### src/rtl/arm7tdmi_cache_mem_arbiter.sv
// -----------------------------------------------------------------------------
// arm7tdmi_cache_mem_arbiter
//   Shares one external memory port between the I-cache refill path and the
//   D-cache refill/write path. One requester owns the port at a time, for
//   either a full line burst (LINE_WORDS beats) or a single beat.
//   Arbitration is round-robin by default; DCACHE_PRIORITY=1 makes the D-side
//   win every tie seen in IDLE.
//
//   Optional feature: define ARB_STATS_EN to build the 32-bit per-side grant
//   counters on arb_grants_i / arb_grants_d. Without it both ports read 0 and
//   no counter flops exist.
// -----------------------------------------------------------------------------
module arm7tdmi_cache_mem_arbiter #(
  parameter int ADDR_WIDTH      = 32,
  parameter int LINE_WORDS      = 4,
  parameter int DCACHE_PRIORITY = 0
) (
  input  logic                  clk,
  input  logic                  rst_n,
  // I-cache side
  input  logic [ADDR_WIDTH-1:0] ic_addr,
  input  logic                  ic_req,
  input  logic                  ic_burst,
  output logic                  ic_ready,
  // D-cache side
  input  logic [ADDR_WIDTH-1:0] dc_addr,
  input  logic                  dc_req,
  input  logic                  dc_write,
  input  logic [31:0]           dc_wdata,
  input  logic [3:0]            dc_byte_en,
  input  logic                  dc_burst,
  output logic                  dc_ready,
  // shared read data
  output logic [31:0]           rdata,
  // memory side
  output logic [ADDR_WIDTH-1:0] mem_addr,
  output logic                  mem_req,
  output logic                  mem_write,
  output logic [31:0]           mem_wdata,
  output logic [3:0]            mem_byte_en,
  input  logic [31:0]           mem_rdata,
  input  logic                  mem_ready,
  // status
  output logic [1:0]            arb_owner,
  output logic [31:0]           arb_grants_i,
  output logic [31:0]           arb_grants_d
);

  localparam int   CNT_W  = $clog2(LINE_WORDS) + 1;
  localparam logic D_PRIO = (DCACHE_PRIORITY != 0);

  typedef enum logic {
    IDLE = 1'b0,
    BUSY = 1'b1
  } state_t;

  typedef enum logic [1:0] {
    OWN_NONE = 2'b00,
    OWN_I    = 2'b01,
    OWN_D    = 2'b10
  } owner_t;

  state_t           state;
  owner_t           owner;
  owner_t           last_owner;
  logic [CNT_W-1:0] beats;
  logic [CNT_W-1:0] beat_cnt;

  logic grant_d;
  logic any_req;
  logic accept;
  logic last_beat;

  // Read data is never registered: both caches see the memory bus directly.
  assign rdata = mem_rdata;

  // D-side wins a grant when it is alone, when priority mode is on, or when
  // the I-side owned the port last (round-robin tie-break).
  assign any_req = ic_req | dc_req;
  assign grant_d = dc_req & (~ic_req | D_PRIO | (last_owner == OWN_I));

  // Memory-side mux: the owner's request fields pass straight through in BUSY.
  always_comb begin
    // NOTE: every output gets a default first, so no path through the case
    // leaves a signal unassigned and no latch is inferred.
    mem_req     = 1'b0;
    mem_addr    = '0;
    mem_write   = 1'b0;
    mem_wdata   = '0;
    mem_byte_en = '0;
    ic_ready    = 1'b0;
    dc_ready    = 1'b0;
    if (state == BUSY) begin
      case (owner)
        OWN_I: begin
          mem_req     = ic_req;
          mem_addr    = ic_addr;
          mem_byte_en = 4'hF;
          ic_ready    = ic_req & mem_ready;
        end
        OWN_D: begin
          mem_req     = dc_req;
          mem_addr    = dc_addr;
          mem_write   = dc_write;
          mem_wdata   = dc_wdata;
          mem_byte_en = dc_byte_en;
          dc_ready    = dc_req & mem_ready;
        end
        default: ;
      endcase
    end
  end

  assign accept    = mem_req & mem_ready;
  assign last_beat = (beat_cnt == beats - CNT_W'(1));

  // Arbitration FSM: grant in IDLE, count beats in BUSY, release on the last
  // accepted beat or when the owner withdraws its request.
  always_ff @(posedge clk or negedge rst_n) begin
    if (!rst_n) begin
      // NOTE: state uses non-blocking assignments so every flop samples the
      // pre-edge values regardless of statement order.
      state      <= IDLE;
      owner      <= OWN_NONE;
      last_owner <= OWN_D;
      beats      <= '0;
      beat_cnt   <= '0;
    end else begin
      case (state)
        IDLE: begin
          if (any_req) begin
            state    <= BUSY;
            owner    <= grant_d ? OWN_D : OWN_I;
            beats    <= (grant_d ? dc_burst : ic_burst) ? CNT_W'(LINE_WORDS)
                                                        : CNT_W'(1);
            beat_cnt <= '0;
          end
        end
        BUSY: begin
          if (!mem_req) begin
            // Owner withdrew mid-transaction (flush): release without error.
            state      <= IDLE;
            last_owner <= owner;
            owner      <= OWN_NONE;
            beat_cnt   <= '0;
          end else if (accept) begin
            if (last_beat) begin
              state      <= IDLE;
              last_owner <= owner;
              owner      <= OWN_NONE;
              beat_cnt   <= '0;
            end else begin
              beat_cnt <= beat_cnt + CNT_W'(1);
            end
          end
        end
        default: begin
          state <= IDLE;
          owner <= OWN_NONE;
        end
      endcase
    end
  end

  // The owner register is already 00 whenever the FSM is idle.
  assign arb_owner = owner;

`ifdef ARB_STATS_EN
  logic [31:0] grants_i_q;
  logic [31:0] grants_d_q;

  // Grant statistics: one increment per IDLE->BUSY transition, free-wrapping.
  always_ff @(posedge clk or negedge rst_n) begin
    if (!rst_n) begin
      grants_i_q <= '0;
      grants_d_q <= '0;
    end else if (state == IDLE && any_req) begin
      if (grant_d) grants_d_q <= grants_d_q + 32'd1;
      else         grants_i_q <= grants_i_q + 32'd1;
    end
  end

  assign arb_grants_i = grants_i_q;
  assign arb_grants_d = grants_d_q;
`else
  assign arb_grants_i = '0;
  assign arb_grants_d = '0;
`endif

endmodule

### config.mk
export PLATFORM = asap7
export DESIGN_NAME = arm7tdmi_cache_mem_arbiter
export DESIGN_NICKNAME = d
export VERILOG_FILES = /design/src/rtl/arm7tdmi_cache_mem_arbiter.sv
export SDC_FILE = /design/constraint.sdc
export NUM_CORES = 1
export LEC_CHECK = 0
export BUFFER_PORTS_ARGS = -buffer_cell BUFx2_ASAP7_75t_R
export CAP_MARGIN = 20
export CORE_UTILIZATION = 29
export CORNER = WC
export DETAILED_ROUTE_END_ITERATION = 16
export HOLD_SLACK_MARGIN = 3.0
export PLACE_DENSITY = 0.92
export RECOVER_POWER = 100
export SETUP_SLACK_MARGIN = 30.0
export SLEW_MARGIN = 20
export SYNTH_ARGS = -nofsm -noshare
export SYNTH_HDL_FRONTEND = slang
export SYNTH_SLANG_ARGS = --single-unit
### constraint.sdc
# times in ps, capacitances in fF
create_clock -name clk -period 340 [get_ports clk]
set_input_delay 34 -clock clk [delete_from_list [all_inputs] [get_ports clk]]
set_output_delay 34 -clock clk [all_outputs]
set_load 5 [all_outputs]
== Yosys cells after proc, flatten, opt, wreduce, memory -nomap -nowiden ==
Cells that the tools add are included.

* Flip-flop bits (word level): 11
* Input port bits: 140
* Output and inout port bits: 170
* Logic and storage cells: 63

* Add/subtract/negate cells: 2
* Equal/unequal tests: 9
* Mux-type cells: 35
* Bitwise logic cells: 8
* Reductions and logical operators: 4

{| class="wikitable"
|+ Operators with widths
! cell !! number
|-
| 32-bit 2-to-1 mux || 3
|-
| 32-bit case mux with 2 select lines || 1
|-
| 2-bit 2-to-1 mux || 8
|-
| 3-bit 2-to-1 mux || 5
|-
| 1-bit 2-to-1 mux || 12
|-
| 4-bit case mux with 2 select lines || 1
|-
| 3-bit by 2-bit != test with 1-bit output, second input constant || 2
|-
| 3-bit case mux with 2 select lines || 1
|-
| 3-bit AND reduction || 2
|-
| 1-bit bitwise AND || 4
|-
| 2-bit by 1-bit == test with 1-bit output, second input constant || 2
|-
| 4-bit 2-to-1 mux || 1
|-
| 2-bit by 1-bit != test with 1-bit output, second input constant || 2
|-
| 1-bit case mux with 2 select lines || 2
|-
| 2-bit case mux with 2 select lines || 1
|-
| 2-bit AND reduction || 2
|-
| 3-bit by 1-bit adder with 3-bit output, second input constant || 1
|-
| 3-bit == test || 1
|-
| 3-bit by 1-bit subtractor with 3-bit output, second input constant || 1
|-
| 2-bit == test, second input constant || 1
|-
| 2-bit != test, second input constant || 1
|-
| 1-bit NOT || 2
|-
| 1-bit OR || 2
|}

== Depth between registers and ports, before layout ==
Gate-level depths: netlist of run 1.

* Word-level depth: 7
* Depth in mapped cells: 6
* Depth with buffers taken out: 6

== Worst setup path before layout of run 1 ==
Ideal clock, no wire load.

* Path kind: register to output
* Start: register state
* End: output port mem_wdata[21]
* Data arrival time: 364.3 ps
* Required time: 306.0 ps
* Setup slack: -58.3 ps
* Cell stages (with the launch flop): 6
* Path buffers: 2
* Cells stage by stage: DFFASRHQNx1 -> INVx2 -> AND3x1 -> BUFx3 -> BUFx2 -> AND2x2

* Longest elaborated chain between the ends: 1

{| class="wikitable"
|+ Ends and longest elaborated chain
! what !! line !! source
|-
| start: declaration || 63 || <nowiki>state_t state;</nowiki>
|-
| start signal: assignment || 123 || <nowiki>state <= IDLE;</nowiki>
|-
| start signal: assignment || 132 || <nowiki>state <= BUSY;</nowiki>
|-
| start signal: assignment || 142 || <nowiki>state <= IDLE;</nowiki>
|-
| 32-bit 2-to-1 mux || 93 || <nowiki>if (state == BUSY) begin</nowiki>
|-
| end: declaration || 39 || <nowiki>output logic [31:0] mem_wdata,</nowiki>
|}

No other way between the ends.

== Worst setup path in the final report of run 1 ==
* Start: register owner[1], in the netlist arb_owner[1]
* End: output port mem_addr[27]

* Longest elaborated chain between the ends: 3
* Elaborated cells on any way between the ends: 4
* Classes of those cells: eq/ne: 2; mux: 2

{| class="wikitable"
|+ Ends and longest elaborated chain
! what !! line !! source
|-
| start: declaration || 64 || <nowiki>owner_t owner;</nowiki>
|-
| start signal: assignment || 133 || <nowiki>owner <= grant_d ? OWN_D : OWN_I;</nowiki>
|-
| 2-bit == test / 2-bit by 1-bit == test with 1-bit output (equally long branches) || 94 || <nowiki>case (owner)</nowiki>
|-
| 32-bit case mux with 2 select lines (*) || 94 ||
|-
| 32-bit 2-to-1 mux (*) || 93 ||
|-
| end: declaration || 36 || <nowiki>output logic [ADDR_WIDTH-1:0] mem_addr,</nowiki>
|}

Mark *: on every way between the ends. The rest lies on a longest branch, timed or not.

==> results.toml, run 1 <==
[clocking]
htreeDepth = 1
clkSinkCount = 10
cts-buffers-inserted = 3
cts_tree = "built"
path_clk_slew_ps = 27
worstSkewPairLatency_ps = 58
clockBufferDepth = 2
root_buffer = "BUFx2"

[routing]
drtAntennaViolNets = 0
route.detailed.drc = 0
routed_wl_um = 1350
wl_m3_um = 570
wl_m2_um = 353
vias = 3116
wire_per_inst_um = 2.56
vias_per_cell = 5.94
drt_iter0_markers = 54
dr_wl_m4_um = 210
dr.pass1.iters = 4

[yosys]
async_flop_share_pct = 100
ys.flop_type = "DFFASRHQNx1"
avgSynthCellArea_um2 = 0.101
synth_top_area_share_pct = 30.6
netlist_area_um2 = 25.2
synth-compound-area-share_pct = 29.5
synth_comb_area_leader = "buffers and inverters"
synth.yosys.seq_area_share_pct = 15.0
yosysTopAreaCell = "BUFx2"
yosys-top-cells-area = "BUFx2, AO22x1, DFFASRHQNx1, AND2x2, AND3x1"
ys_top_cells_by_count = "BUFx2, AND2x2, AO22x1"
synth-seq-cells = 10
ys_warn_count = 1
syn-instance-count = 249
yosysMostFrequentCell = "BUFx2"
ys_types = 30
yosys.area_share.simple_pct = 20.4
yosys.area_share.adder_pct = 0
synth_xor_area_share_pct = 1.27

[sta]
rsz0062_at_grt = "yes"
clock-skew-final_ps = 4.45
whs_ps = 2.64
setup_slack_ps = -75.6
tns_ps = -5089
worst_slew_pin_slew_ps = 66.5
min_period_ps = 416
period_share_pct = 122
relSlewSlack_pct = 79.2
hold_violations = 0
setup_viol = 80
drv_slew = 0
fmax_mhz = 2410

[cells_and_area]
drive_above_1_share_pct = 74.0
fill_cells = 399
final_cell_count_no_fill = 525
ff_latch_area_um2 = 3.79
num_antenna_cells = 0
areaGrowthSynthToFinish_pct = 105
fin_nets = 599
fin_util_pct = 60.6
multiInputGateArea_um2 = 16.3

[place]
dpl.hpwl_um = 984
place_inst = 491
port_buffers = 181
gp_congestion = 0.612

[die]
rows = 34
core_um2 = 85.3
die-area_um2 = 128
dieHeight_um = 11.3
num_io_pins = 310
die_x_um = 11.3
initial_utilization_pct = 29.6

[critical_path]
crit_type = "flop to primary output"
worst_setup_path_end_kind = "primary output"
cp.required_ps = 306
crit_arrival_ps = 382
worst_setup_path_start_kind = "flop"
crit_fanout = 7

[global_routing]
grt_pass1_wl_um = 1830
grt_max_degree = 15
grt_pass1_vias = 3147
overflow = 0
grt_usage_pct = 11.7

[pwr]
cellPowerDensity_mw_per_mm2 = 11600
ir_drop_mv = 3.49
total_leakage_power_uw = 1.08
power.total_uw = 600

[run_status]
status = "complete, but fails checks"
violations = "setup timing"

[flow_run]
maxCapViolations = 0

[worst_hold_path]
hp-class = "input port to async pin"
==> metrics by stage <==
stage / instance area, um2 / setup WS, ps
2_1_floorplan: 30.2 / -52.3
3_3_place_gp: 39.5 / -29.4
3_5_place_dp: 39.5 / -34.7
4_1_cts: 50.1 / -72.0
5_1_grt: 51.6 / -87.5
6_report: 51.6 / -75.6
==> what timing repair did <==
item,CTS,global route
hold buffers,3,0
cloned,11,2
pin swaps,12,48
hold endpoints to repair,10,0
endpoints found under the setup margin,81,84
setup buffers,8,7
gates resized for setup,286,24
==> where the power goes <==
group / leakage (uW) / internal, uW / switching, uW
Combinational: 1.06 / 284 / 250
Sequential: 0.0223 / 40.3 / 9.18
Clock: 0.00283 / 7.06 / 8.76
==> critical path, cell delays in order (launching register included) <==
cell         delay [ps]
DFFASRHQNx1          98
BUFx3                41
BUFx6f               28
AND3x4               45
BUFx6f               36
AO22x2               43
BUFx6f               32
==> state kept, by name (all words and copies together) (netlist names) <==
| signal | flops |
|---|---|
| arb_owner | 2 |
| beat_cnt | 3 |
| beats | 2 |
| last_owner | 2 |
| state | 1 |
==> kinds of logic after synthesis <==
| family | count (synthesis) |
|---|---|
| buffers and inverters | 118 |
| AOI/OAI and AO/OA | 60 |
| and+or+nand+nor | 57 |
| DFF | 10 |
| xor gates and xnor gates | 2 |
| other | 2 |
==> layout make-up <==
cell class	count	area share, %
sequential	10	7.34
inverter	11	1.21
multi-input combinational	120	31.5
timing repair buffer	239	49.4
clock buffer	3	0.424
tap	68	3.84
tie	74	6.27
==> metal layers <==
layer | up-vias | global-route usage, % | part of all wire (%)
M7 | - | 0 | 0.74
M6 | 2 | 0.562 | 0.30
M5 | 24 | 10.1 | 14
M4 | 185 | 6.23 | 16
M3 | 353 | 22.1 | 42
M2 | 1457 | 19.5 | 26
M1 | 1095 | - | -
==> worst paths after layout <==
kind                       slack (ps)       endpoint  cells past startpoint           from
max in group asynchronous         263  last_owner[0]                      4          rst_n
max reg2reg                       -66    beat_cnt[0]                      8   arb_owner[1]
min                                 3  last_owner[1]                      3          rst_n
min in group clk                   23       beats[0]                      3       ic_burst
max                               -76   mem_addr[27]                      6   arb_owner[1]
min reg2reg                        86  last_owner[1]                      1  last_owner[1]
==> cell usage in the layout, fill, tap and decap left out, types with 2 or more instances in the layout <==
cell / count
NAND2x1: 3
AND3x4: 5
DFFASRHQNx1: 10
NOR2x1: 2
BUFx12f: 8
AND2x4: 34
OR3x1: 2
AO21x1: 2
AND3x2: 2
OA21x2: 4
BUFx6f: 88
OAI21x1: 7
BUFx2: 135
BUFx3: 11
OA211x2: 4
TIEHIx1: 10
TIELOx1: 64
AOI21x1: 2
AND3x1: 4
AO211x2: 2
AO21x2: 6
INVx1: 7
OR4x1: 4
AO22x2: 32
(Power assumes the default switching activity.)
==> run 2: changes to the inputs <==
- SKIP_LAST_GASP: unset -> 1
==> run 2 against run 1 <==
Net effect:
- the run still ends with setup timing unresolved
- clock power barely moved
- worst setup slack got worse by 0.68 ps
- hold slack improved by 0.76 ps
- sequential power rose by 0.8%
- non-clock buffer count did not move
- clock skew fell by 0.11 ps
- combinational power fell by 3%
- die area did not move
- final area fell by 1.5%
- count of clock-buffer cells in the layout did not move
- sequential share of layout area rose by 0.11 points
- critical path type unchanged
- largest cell class unchanged
==> results.toml, run 2 (same netlist as run 1, synthesis figures left out) <==
[run_status]
status = "complete, but fails checks"
violations = "setup timing"

[routing]
drtAntennaViolNets = 0
vias = 3142
drt_iter0_markers = 59
route.detailed.drc = 0
wl_m2_um = 360
dr_wl_m4_um = 198
routed_wl_um = 1310
dr.pass1.iters = 4
wl_m3_um = 537
wire_per_inst_um = 2.49
vias_per_cell = 5.98

[worst_hold_path]
hp-class = "input port to async pin"

[cells_and_area]
areaGrowthSynthToFinish_pct = 102
fin_util_pct = 59.7
largest-register = "beat_cnt"
layout_common_cells = "BUFx2, BUFx6f, TIELOx1, AND2x4, AO22x2"
largest_reg_flops = 3
num_antenna_cells = 0
fin_nets = 599
drive_above_1_share_pct = 74.0
final_cell_count_no_fill = 525
final_common_cell = "BUFx2"

[critical_path]
worstPathCellList = "BUFx3, BUFx3, AND3x4, BUFx12f, AO22x2, BUFx4f"
crit_type = "flop to primary output"
crit_fanout = 14
r2r-start = "state"
rrSetupSlack_ps = -61
worst_setup_path_start_kind = "flop"
crit_path_max_incr_delay_ps = 98
crit_path_top_delay_cell = "DFFASRHQNx1"
cp.required_ps = 306
worst_setup_path_end_kind = "primary output"
reg2reg_depth = 6
rr_endpoint = "beat_cnt[1]"
crit_arrival_ps = 382
path_common_cell = "BUFx3"

[global_routing]
grt_usage_pct = 11.2
grt_pass1_vias = 3115
grt_max_degree = 15
grt_pass1_wl_um = 1760
overflow = 0

[clocking]
htreeDepth = 1
path_clk_slew_ps = 28
worstSkewPairLatency_ps = 58
root_buffer = "BUFx2"
clkSinkCount = 10
cts-buffers-inserted = 3
cts_tree = "built"
clockBufferDepth = 2

[sta]
fmax_mhz = 2400
clock-skew-final_ps = 4.35
hold_violations = 0
worst_slew_pin_slew_ps = 66.6
tns_ps = -5226
rsz0062_at_grt = "yes"
period_share_pct = 122
min_period_ps = 416
setup_slack_ps = -76.2
drv_slew = 0
relSlewSlack_pct = 79.2
setup_viol = 80

[place]
dpl.hpwl_um = 984
pre_cts_slack_ps = -34.7
place_inst = 491
port_buffers = 181
gp_congestion = 0.612

[die]
die_x_um = 11.3
dieHeight_um = 11.3
rows = 34
num_io_pins = 310
core_um2 = 85.3
initial_utilization_pct = 29.6
die-area_um2 = 128

[flow_run]
maxCapViolations = 0

[pwr]
total_leakage_power_uw = 1.04
ir_drop_mv = 3.16
power.total_uw = 586
cellPowerDensity_mw_per_mm2 = 11500
## run 2: changes by cell type in the layout (fill, tap and decap cells not counted)
| cell | previous run | this run |
|---|---|---|
| AND2x2 | 0 | 1 |
| AND2x4 | 34 | 33 |
| AND3x2 | 2 | 3 |
| AND3x4 | 5 | 4 |
| BUFx12f | 8 | 7 |
| BUFx2 | 135 | 134 |
| BUFx3 | 11 | 14 |
| BUFx4f | 0 | 13 |
| BUFx6f | 88 | 74 |
## run 2: through the flow
stage / area (um2) / hold WS [ps]
2_1_floorplan: 30.2 / -8.84
3_3_place_gp: 39.5 / 42.4
3_5_place_dp: 39.5 / 43.4
4_1_cts: 47.9 / 3.48
5_1_grt: 50.9 / 3.37
6_report: 50.9 / 3.40
## run 2: how the worst max path moves through the flow
stage,slack (ps),startpoint,to
after global placement,-29,arb_owner[1],mem_addr[22]
after global routing,-88,arb_owner[1],mem_addr[0]
after detailed placement,-35,state,beat_cnt[0]
after floorplan,-52,state,mem_wdata[21]
after CTS,-72,state,mem_wdata[9]
final,-76,arb_owner[1],mem_addr[0]
## run 2: timing repair
action                                  4_1_cts  5_1_grt
hold endpoints to repair                     10        0
pin swaps                                    12       24
endpoints found under the setup margin       81       84
hold buffers                                  3        0
resized for setup                           208       80
cloned                                       11        2
setup buffers                                 8        7
## run 2: area by class of cell
cell class                      instances  area [um2]
Fill cell                             406        34.4
Timing Repair Buffer                  239        24.9
Multi-Input combinational cell        120        16.1
Sequential cell                        10        3.79
Tie cell                               74        3.24
Tap cell                               68        1.98
Inverter                               11       0.627
Clock buffer                            3       0.219
## run 2: report_power, final
part	switching, uW	internal (uW)	total [uW]	leakage, uW
sequential	9.53	40.3	49.9	0.0223
clock	8.96	7.06	16.0	0.00283
combinational	246	273	520	1.02
total	265	320	586	1.04
## run 2: metal layers
metal / global-route usage [%] / part of all wire, % / vias to the layer above
M7: 0 / 0.76 / -
M6: 0.562 / 0.31 / 2
M5: 10.5 / 15 / 24
M4: 5.88 / 15 / 183
M3: 20.2 / 41 / 353
M2: 19.2 / 28 / 1485
M1: - / - / 1095
## run 2: critical path: cells and delay by family (launching register included)
kind,cells,cell delay [ps]
buffers and inverters,4,138
flip-flops,1,98
AND/OR/NAND/NOR,1,45
AO/OA/AOI/OAI,1,42
